--- src/rtl/multi_pulse_sync_rx_pkg.sv ---
// Shared types and helpers for the multi-channel toggle event receiver.
// Pure declarations: no logic, no latency, no flow control.
package pulse_sync_pkg;

  typedef enum logic {ST_IDLE, ST_OFFER} rx_state_t;

  localparam int SYNC_STAGES_MIN = 2;

  // Round-robin pointer advance with wrap back to channel 0.
  function automatic int rr_next(input int cur, input int num_ch);
    return (cur >= num_ch - 1) ? 0 : cur + 1;
  endfunction

endpackage

--- src/rtl/multi_pulse_sync_rx_sync_cell.sv ---
// One-channel toggle synchronizer with history flop and edge detect.
// edge_o valid SYNC_STAGES cycles after sampling; pulse_o one cycle later; no backpressure.
module toggle_sync_cell
  import pulse_sync_pkg::*;
#(
  parameter int SYNC_STAGES = 2
) (
  input  logic clk_i,
  input  logic rstn_i,
  input  logic tgl_i,
  output logic edge_o,
  output logic pulse_o
);

  if (SYNC_STAGES < SYNC_STAGES_MIN) begin : g_bad_stages
    $error("toggle_sync_cell: SYNC_STAGES must be >= %0d", SYNC_STAGES_MIN);
  end

  logic [SYNC_STAGES-1:0] sync_q;
  logic                   hist_q;
  logic                   pulse_q;

  assign edge_o  = sync_q[SYNC_STAGES-1] ^ hist_q;
  assign pulse_o = pulse_q;

  always_ff @(posedge clk_i or negedge rstn_i) begin
    if (!rstn_i) begin
      sync_q  <= '0;
      hist_q  <= 1'b0;
      pulse_q <= 1'b0;
    end else begin
      sync_q  <= {sync_q[SYNC_STAGES-2:0], tgl_i};
      hist_q  <= sync_q[SYNC_STAGES-1];
      pulse_q <= edge_o;
    end
  end

endmodule

--- src/rtl/multi_pulse_sync_rx.sv ---
// Multi-channel toggle receiver: per-channel pending counters, round-robin valid/ready event port.
// Event offered SYNC_STAGES+2 cycles after sampling; offer held until ready; overflow flag under PULSE_SYNC_OVF_EN.
module multi_pulse_sync_rx
  import pulse_sync_pkg::*;
#(
  parameter int NUM_CH      = 4,
  parameter int SYNC_STAGES = 2,
  parameter int CNT_W       = 4,
  localparam int CH_W       = (NUM_CH > 1) ? $clog2(NUM_CH) : 1
) (
  input  logic              clk_i,
  input  logic              rstn_i,
  input  logic [NUM_CH-1:0] tgl_i,
  output logic [NUM_CH-1:0] pulse_o,
  output logic [NUM_CH-1:0] pend_o,
  output logic              ev_valid_o,
  output logic [CH_W-1:0]   ev_ch_o,
  input  logic              ev_ready_i,
  output logic [NUM_CH-1:0] ovf_o,
  input  logic [NUM_CH-1:0] ovf_clr_i
);

  localparam logic [CNT_W-1:0] CNT_MAX = '1;

  logic [NUM_CH-1:0] edge_w;
  logic [CNT_W-1:0]  cnt_q [NUM_CH];
  logic [NUM_CH-1:0] dec_w;
  logic [NUM_CH-1:0] sat_w;

  rx_state_t       state_q, state_d;
  logic [CH_W-1:0] ev_ch_q, rr_q, pick;
  logic            pick_vld, load, accept;

  for (genvar c = 0; c < NUM_CH; c++) begin : g_ch
    toggle_sync_cell #(.SYNC_STAGES(SYNC_STAGES)) u_cell (
      .clk_i  (clk_i),
      .rstn_i (rstn_i),
      .tgl_i  (tgl_i[c]),
      .edge_o (edge_w[c]),
      .pulse_o(pulse_o[c])
    );
    assign pend_o[c] = (cnt_q[c] != '0);
  end

  // Scan downwards so the smallest offset from rr_q wins.
  always_comb begin
    int idx;
    idx      = 0;
    pick     = '0;
    pick_vld = 1'b0;
    for (int off = NUM_CH - 1; off >= 0; off--) begin
      idx = int'(rr_q) + off;
      if (idx >= NUM_CH) idx = idx - NUM_CH;
      if (pend_o[idx]) begin
        pick     = CH_W'(idx);
        pick_vld = 1'b1;
      end
    end
  end

  always_comb begin
    state_d    = state_q;
    load       = 1'b0;
    accept     = 1'b0;
    ev_valid_o = 1'b0;
    case (state_q)
      ST_IDLE: begin
        if (pick_vld) begin
          load    = 1'b1;
          state_d = ST_OFFER;
        end
      end
      ST_OFFER: begin
        ev_valid_o = 1'b1;
        if (ev_ready_i) begin
          accept  = 1'b1;
          state_d = ST_IDLE;
        end
      end
      default: state_d = ST_IDLE;
    endcase
  end

  assign ev_ch_o = ev_ch_q;

  always_ff @(posedge clk_i or negedge rstn_i) begin
    if (!rstn_i) begin
      state_q <= ST_IDLE;
      ev_ch_q <= '0;
      rr_q    <= '0;
    end else begin
      state_q <= state_d;
      if (load)   ev_ch_q <= pick;
      if (accept) rr_q    <= CH_W'(rr_next(int'(ev_ch_q), NUM_CH));
    end
  end

  // An edge arriving at a full counter with no accept is dropped (saturation).
  always_comb begin
    for (int c = 0; c < NUM_CH; c++) begin
      dec_w[c] = accept && (ev_ch_q == CH_W'(c));
      sat_w[c] = edge_w[c] && !dec_w[c] && (cnt_q[c] == CNT_MAX);
    end
  end

  always_ff @(posedge clk_i or negedge rstn_i) begin
    if (!rstn_i) begin
      for (int c = 0; c < NUM_CH; c++) cnt_q[c] <= '0;
    end else begin
      for (int c = 0; c < NUM_CH; c++) begin
        if (edge_w[c] && !dec_w[c] && !sat_w[c]) cnt_q[c] <= cnt_q[c] + 1'b1;
        else if (!edge_w[c] && dec_w[c])         cnt_q[c] <= cnt_q[c] - 1'b1;
      end
    end
  end

`ifdef PULSE_SYNC_OVF_EN
  logic [NUM_CH-1:0] ovf_q;

  always_ff @(posedge clk_i or negedge rstn_i) begin
    if (!rstn_i) ovf_q <= '0;
    else         ovf_q <= sat_w | (ovf_q & ~ovf_clr_i);
  end

  assign ovf_o = ovf_q;
`else
  logic unused_ovf_clr;
  assign unused_ovf_clr = ^ovf_clr_i;
  assign ovf_o          = '0;
`endif

endmodule

--- config.mk ---
export PLATFORM = ihp-sg13g2
export DESIGN_NAME = multi_pulse_sync_rx
export DESIGN_NICKNAME = d
export VERILOG_FILES = /design/src/rtl/multi_pulse_sync_rx_pkg.sv /design/src/rtl/multi_pulse_sync_rx_sync_cell.sv /design/src/rtl/multi_pulse_sync_rx.sv
export SDC_FILE = /design/constraint.sdc
export NUM_CORES = 1
export LEC_CHECK = 0
export CORE_MARGIN = 25
export CORE_UTILIZATION = 50
export CTS_CLUSTER_SIZE = 4
export DETAILED_ROUTE_END_ITERATION = 10
export DONT_BUFFER_PORTS = 1
export GPL_ROUTABILITY_DRIVEN = 0
export PLACE_DENSITY = 0.74
export SLEW_MARGIN = 10
export SYNTH_ARGS = -nofsm -noshare
export SYNTH_HDL_FRONTEND = slang
export SYNTH_SLANG_ARGS = --single-unit
--- constraint.sdc ---
create_clock -name clk_i -period 1.3 [get_ports clk_i]
set_input_delay 0.195 -clock clk_i [delete_from_list [all_inputs] [get_ports clk_i]]
set_output_delay 0.195 -clock clk_i [all_outputs]
set_load 0.03 [all_outputs]
==> flow_metrics.tcl, run 1 <==
set metrics [dict create \
    outcome "completed" \
    h-tree-depth 3 \
    drt_iter0_drc 163 \
    crit_required_ns 1.11 \
    vias_per_cell 6.667 \
    r2r_cells 5 \
    antenna_left 0 \
    ir_drop_mv 6.239 \
    grt_overflow_total 0 \
    yosysWarnings 1 \
    cts_made_buffers 9 \
    nWellTaps 0 \
    final-max-slew-violation-count 0 \
    area_growth_pct 5.982 \
    drive_gt1_share_pct 9.237 \
    crit_fanout 8 \
    root_buffer "buf_4" \
    multiInputGateArea_sq_um 1657 \
    path_cells "or4_1, buf_1" \
    final_common_cell "dfrbpq_1" \
    synth_seq_area_share_pct 48.19 \
    drv_fanout 0 \
    cp-startpoint "cnt_q[8]$_DFFE_PN0P_" \
    antenna_found_initial 0 \
    cts.repair.resized 0 \
    clockBufferDepth 2 \
    synthTopCellsByArea "dfrbpq_1 (48%), a21oi_1 (4.3%), o21ai_1 (3.6%), a221oi_1 (3.1%), nor4_2 (2.9%)" \
    setup_violations 0 \
    dp_hpwl_um 4124 \
    maxCapViolCount 0 \
    die_h_um 136.7 \
    num_antenna_cells 0 \
    io_pins 26 \
    yosysTopAreaCell "dfrbpq_1" \
    cts.sinks 37 \
    core_area_sq_um 7145 \
    routed_wl_um 5954 \
    p_leak_nw 213.7 \
    fin_skew_ns 0.007617 \
    critical_path_arrival_ns 0.97 \
    io_buffer_count 0 \
    rows 22 \
    fin_tns_setup_ns 0 \
    start_util_pct 52.64 \
    die_w_um 136.7 \
    seq_area_sq_um 1813 \
    fin_crit_sh_pct 89.57 \
    fill_cells 408 \
    cpPeakStageDelay_ns 0.32 \
    wire_per_inst_um 23.91 \
    pwr_density_cell_nw_per_um2 934.9 \
    die-area_sq_um 18700 \
    period_minus_slack_ns 1.164 \
    rsz0062_at_grt "no" \
    synth_top_area_share_pct 48.19 \
    crit_type "register to output pin" \
    hold_viol_final 0 \
    tightestPinTransition_ns 0.2705 \
    mostFrequentLayoutCells "dfrbpq_1 (37), buf_1 (20), inv_1 (18), a21oi_1 (18), o21ai_1 (15)" \
    grt_pass1_wl_um 9770 \
    clock_latency_ns 0.23 \
    grt_max_degree 38 \
    layout.cells.non_filler 249 \
    endpoint_kind "output pin" \
    hp-class "input port to async pin" \
    synthDistinctLibCells 35 \
    dp.cells 230 \
    grt_usage_pct 4.748 \
    yosys_register_bits 37 \
    clkSlewWorstSetupHoldPaths_ns 0.04 \
    dr.pass1.iters 4 \
    synth_cells 226 \
    relSlewSlack_pct 89.21 \
    cp_slowest_cell "or4_1" \
    final_nets 259 \
    syn-cell-area_sq_um 3761 \
    r2r-start "ev_ch_o[1]$_DFFE_PN0P_" \
    tritoncts "built" \
    startpoint_type "register" \
    fmax_ghz 0.8588 \
    avgSynthCellArea_sq_um 16.64 \
    dr_total_vias 1660 \
    first_global_vias 1654 \
    drcViolationCount 0 \
]
logic make-up (layout without fill, tap and decap cells):
kind of cell           count (synthesis)  count (layout)  share of synthesized area [%]
other                                  1               4                         0.1930
AO/OA/AOI/OAI                         47              47                          13.02
flip-flops                            37              37                          48.19
buffers and inverters                 37              57                          7.574
AND/OR/NAND/NOR                       90              90                          24.89
multiplexers                           7               7                          3.425
XOR/XNOR                               7               7                          2.701
flip-flops by register name, summed over array words and instances (netlist names):
| name | count |
|---|---|
| cnt_q | 16 |
| g_ch.u_cell.pulse_o | 4 |
| g_ch.u_cell.hist_q | 4 |
| state_q | 1 |
| g_ch.u_cell.sync_q | 8 |
| ev_ch_o | 2 |
| rr_q | 2 |
path summary, 6_finish.rpt:
kind / slack [ns] / to
min: 0.07 / cnt_q[7]$_DFFE_PN0P_
max: 0.14 / pend_o[1]
min in group clk_i: 0.11 / state_q$_DFF_PN0_
max in group asynchronous: 1.20 / g_ch[1].u_cell.pulse_o$_DFF_PN0_
max reg2reg: 0.14 / cnt_q[13]$_DFFE_PN0P_
min reg2reg: 0.20 / g_ch[0].u_cell.sync_q[1]$_DFF_PN0_
what timing repair did:
| action | CTS | global route |
|---|---|---|
| setup buffers | 0 | 3 |
| setup endpoints to repair | 0 | 4 |
| hold buffers | 4 | 0 |
| endpoints found under the hold margin | 4 | 0 |
power breakdown:
group	internal, W	switching (W)
Clock	0.000260	0.000261
Combinational	0.000485	0.000618
Sequential	0.00188	0.000219
Total	0.00263	0.00110
Yosys cell counts (all sizes together):
library cell,n
a21o,3
a21oi,19
a221oi,8
a22oi,2
and2,6
and3,3
and4,1
buf,19
dfrbpq,37
inv,18
mux2,7
nand2,9
nand2b,9
nand3,7
nand3b,4
nand4,8
nor2,10
nor2b,1
nor3,10
nor4,8
o21ai,15
or2,6
or3,3
or4,5
tielo,1
xnor2,4
xor2,3
worst max-delay path, delay by kind of cell (launching register included):
family | cells | cell delay, ns
AND/OR/NAND/NOR | 1 | 0.32
buffers and inverters | 1 | 0.18
flip-flops | 1 | 0.25
area by class of cell:
type                       instances  share of cell area (%)
inverter                          18                   2.594
tie                                4                  0.7283
timing repair buffer              27                   5.963
sequential                        37                   45.47
multi-input combinational        151                   41.56
clock buffer                       9                   3.277
clock inverter                     3                  0.4096
metal layers:
layer / GRT usage, % / routed length, um / part of all wire [%] / up-vias
Metal1: - / - / - / 866
Metal2: 11.55 / 3009 / 51 / 764
Metal3: 7.854 / 2818 / 47 / 27
Metal4: 0 / 115 / 1.9 / 3
Metal5: 0 / 10 / 0.17 / -
per-stage QoR:
step	setup WS [ns]	instance area, sq um	utilization (%)	hold WS [ns]	total power [W]
after floorplan	0.1691	3783	-	0.1836	0.003002
after global placement	0.1341	3749	52.46	0.1840	0.003162
after detailed placement	0.1168	3749	52.46	0.1845	0.003196
final	0.1356	3986	55.79	0.06736	0.003727
after global routing	0.02004	3986	55.79	0.05093	0.003956
after CTS	0.03412	3961	55.43	0.07461	0.003733
No activity file was read; power rests on OpenSTA's default activity.
==> run 2, diff against run 1 <==
PLACE_DENSITY = 0.77   (was 0.74)
clock period = 0.9 ns   (was 1.3 ns; I/O delays follow)
==> run 2 against run 1 <==
  * The flow now finishes with violations (setup timing)
  * Setup slack lost 0.32 ns
  * Cell count grew 24%
  * Clock skew is 0.0012 ns lower
  * Count of clock-buffer cells in the layout is 4 higher
  * Utilization grew 11 points
  * Via count grew 14%
==> flow_metrics.tcl, run 2 (synthesized netlist as in run 1, its figures left out) <==
set metrics [dict create \
    fin_crit_sh_pct 121.0 \
    num_antenna_cells 0 \
    p_leak_nw 183.1 \
    maxCapViolCount 0 \
    drcViolationCount 0 \
    start_util_pct 52.64 \
    cts.sinks 37 \
    rows 22 \
    wl_metal3_um 2782 \
    hp-class "input port to async pin" \
    antenna_found_initial 0 \
    drt_iter0_drc 138 \
    grt_usage_pct 4.935 \
    root_buffer "buf_4" \
    grt_use_metal3_pct 7.873 \
    cpPeakStageDelay_ns 0.19 \
    clock_latency_ns 0.22 \
    crit_buf_inv 1 \
    vias_per_cell 6.107 \
    largest_registers "cnt_q: 16 flops, g_ch.u_cell.sync_q: 8 flops" \
    pwr_density_cell_nw_per_um2 1256 \
    grt_pass1_wl_um 10270 \
    metal2Wirelength_um 3959 \
    relSlewSlack_pct 91.86 \
    setup_violations 23 \
    grt.metal4_usage_pct 0 \
    outcome "complete, but fails checks" \
    area_growth_pct 26.34 \
    largest_reg_flops 16 \
    drive_gt1_share_pct 23.95 \
    grt_busiest_layer "Metal2" \
    grt_util_metal2_pct 12.39 \
    wire_per_inst_um 22.37 \
    endpoint_kind "register" \
    core_area_sq_um 7145 \
    dr_total_vias 1887 \
    layout.cells.non_filler 309 \
    first_global_vias 1797 \
    fmax_ghz 0.9182 \
    routed_wl_um 6912 \
    rsz0062_at_grt "yes" \
    crit_fanout 8 \
    fill_cells 333 \
    registers.top_by_ff_count "cnt_q" \
    cp_slowest_cell "dfrbpq_2" \
    io_pins 26 \
    dr.pass1.iters 4 \
    io_buffer_count 0 \
    cts_made_buffers 9 \
    period_minus_slack_ns 1.089 \
    final_common_cell "buf_1" \
    h-tree-depth 3 \
    clkSlewWorstSetupHoldPaths_ns 0.04 \
    die_h_um 136.7 \
    placed_cell_area_sq_um 4146 \
    dp.cells 275 \
    fin_skew_ns 0.006456 \
    fin_area_sq_um 4752 \
    critical_path.top_delay_family "simple AND/OR/NAND/NOR gates" \
    startpoint_type "register" \
    hold_viol_final 0 \
    setup_ws_ns -0.1890 \
    crit_type "register to register" \
    die-area_sq_um 18700 \
    antenna_left 0 \
    drv_fanout 0 \
    ir_drop_mv 11.46 \
    final_nets 315 \
    grt_max_degree 38 \
    wl_metal4_um 170 \
    fin_tns_setup_ns -3.033 \
    tightestPinTransition_ns 0.2042 \
    grt_overflow_total 0 \
    dp_hpwl_um 4614 \
    clockBufferDepth 2 \
    mostFrequentLayoutCells "buf_1 (53), dfrbpq_1 (28), buf_2 (17)" \
    crit_required_ns 0.98 \
    critical_path_arrival_ns 1.17 \
    nWellTaps 0 \
    tritoncts "built" \
    violations "setup timing" \
    die_w_um 136.7 \
    final-max-slew-violation-count 0 \
    path_cells "nand3b_1, buf_4, or3_1, mux2_2, a221oi_1" \
]
==> run 2: changes by cell type in the layout (fill, tap and decap cells not counted), sizes merged <==
cell | before | now
buf | 32 | 91
dlygate4sd3 | 4 | 5
==> run 2: timing repair <==
item                                   CTS  global route
setup endpoints to repair               23            24
hold buffers                             4             1
pin swaps                                9            13
resized for setup                       16            31
endpoints found under the hold margin    4             2
setup buffers                            9             6
==> run 2: per-stage QoR <==
step | hold WS, ns | utilization, % | setup WS (ns) | power, W
3_5_place_dp | 0.1675 | 58.02 | -0.1658 | 0.004866
6_report | 0.008350 | 66.51 | -0.1890 | 0.005968
4_1_cts | 0.01713 | 63.05 | -0.1406 | 0.005741
5_1_grt | 0.003294 | 66.51 | -0.2544 | 0.006302
2_1_floorplan | 0.1672 | - | -0.1407 | 0.004369
3_3_place_gp | 0.1675 | 58.02 | -0.1249 | 0.004813
==> run 2: final timing paths <==
path                                                     from                            endpoint  slack (ns)  depth (start not counted)
hold / removal                                         rstn_i     g_ch[3].u_cell.hist_q$_DFF_PN0_       0.008                          0
max in group asynchronous                              rstn_i                cnt_q[3]$_DFFE_PN0P_        0.47                          1
hold reg to reg            g_ch[2].u_cell.sync_q[0]$_DFF_PN0_  g_ch[2].u_cell.sync_q[1]$_DFF_PN0_        0.19                          0
setup / recovery                       ev_ch_o[1]$_DFFE_PN0P_                cnt_q[9]$_DFFE_PN0P_       -0.19                          5
min in group clk_i                                 ev_ready_i                   state_q$_DFF_PN0_        0.05                          2
setup reg to reg                       ev_ch_o[1]$_DFFE_PN0P_                cnt_q[9]$_DFFE_PN0P_       -0.19                          5
==> run 2: power breakdown <==
| group | internal [W] | total, W | switching, W |
|---|---|---|---|
| Clock | 0.000426 | 0.000806 | 0.000380 |
| Sequential | 0.00276 | 0.00295 | 0.000191 |
| Combinational | 0.00102 | 0.00222 | 0.00120 |
==> run 2: final cells by class <==
cell class | instances | area, sq um | share of cell area [%]
Inverter | 18 | 107.1 | 2.253
Sequential cell | 37 | 1829 | 38.49
Clock inverter | 3 | 16.33 | 0.3436
Timing Repair Buffer | 83 | 860.0 | 18.10
Multi-Input combinational cell | 151 | 1751 | 36.85
Clock buffer | 13 | 159.7 | 3.360
Tie cell | 4 | 29.03 | 0.6109
==> run 2: worst reg2reg max path: cells and delay by family, from the launching register on <==
| kind | cells | stage delay [ns] |
|---|---|---|
| AOI/OAI and AO/OA | 1 | 0.12 |
| buffers and inverters | 1 | 0.14 |
| DFF | 1 | 0.19 |
| muxes | 1 | 0.14 |
| and+or+nand+nor | 2 | 0.35 |
==> run 2: metal layers <==
layer	up-vias	part of all wire (%)
Metal5	-	0
Metal1	988	-
Metal3	44	40
Metal2	855	57
Metal4	0	2.5
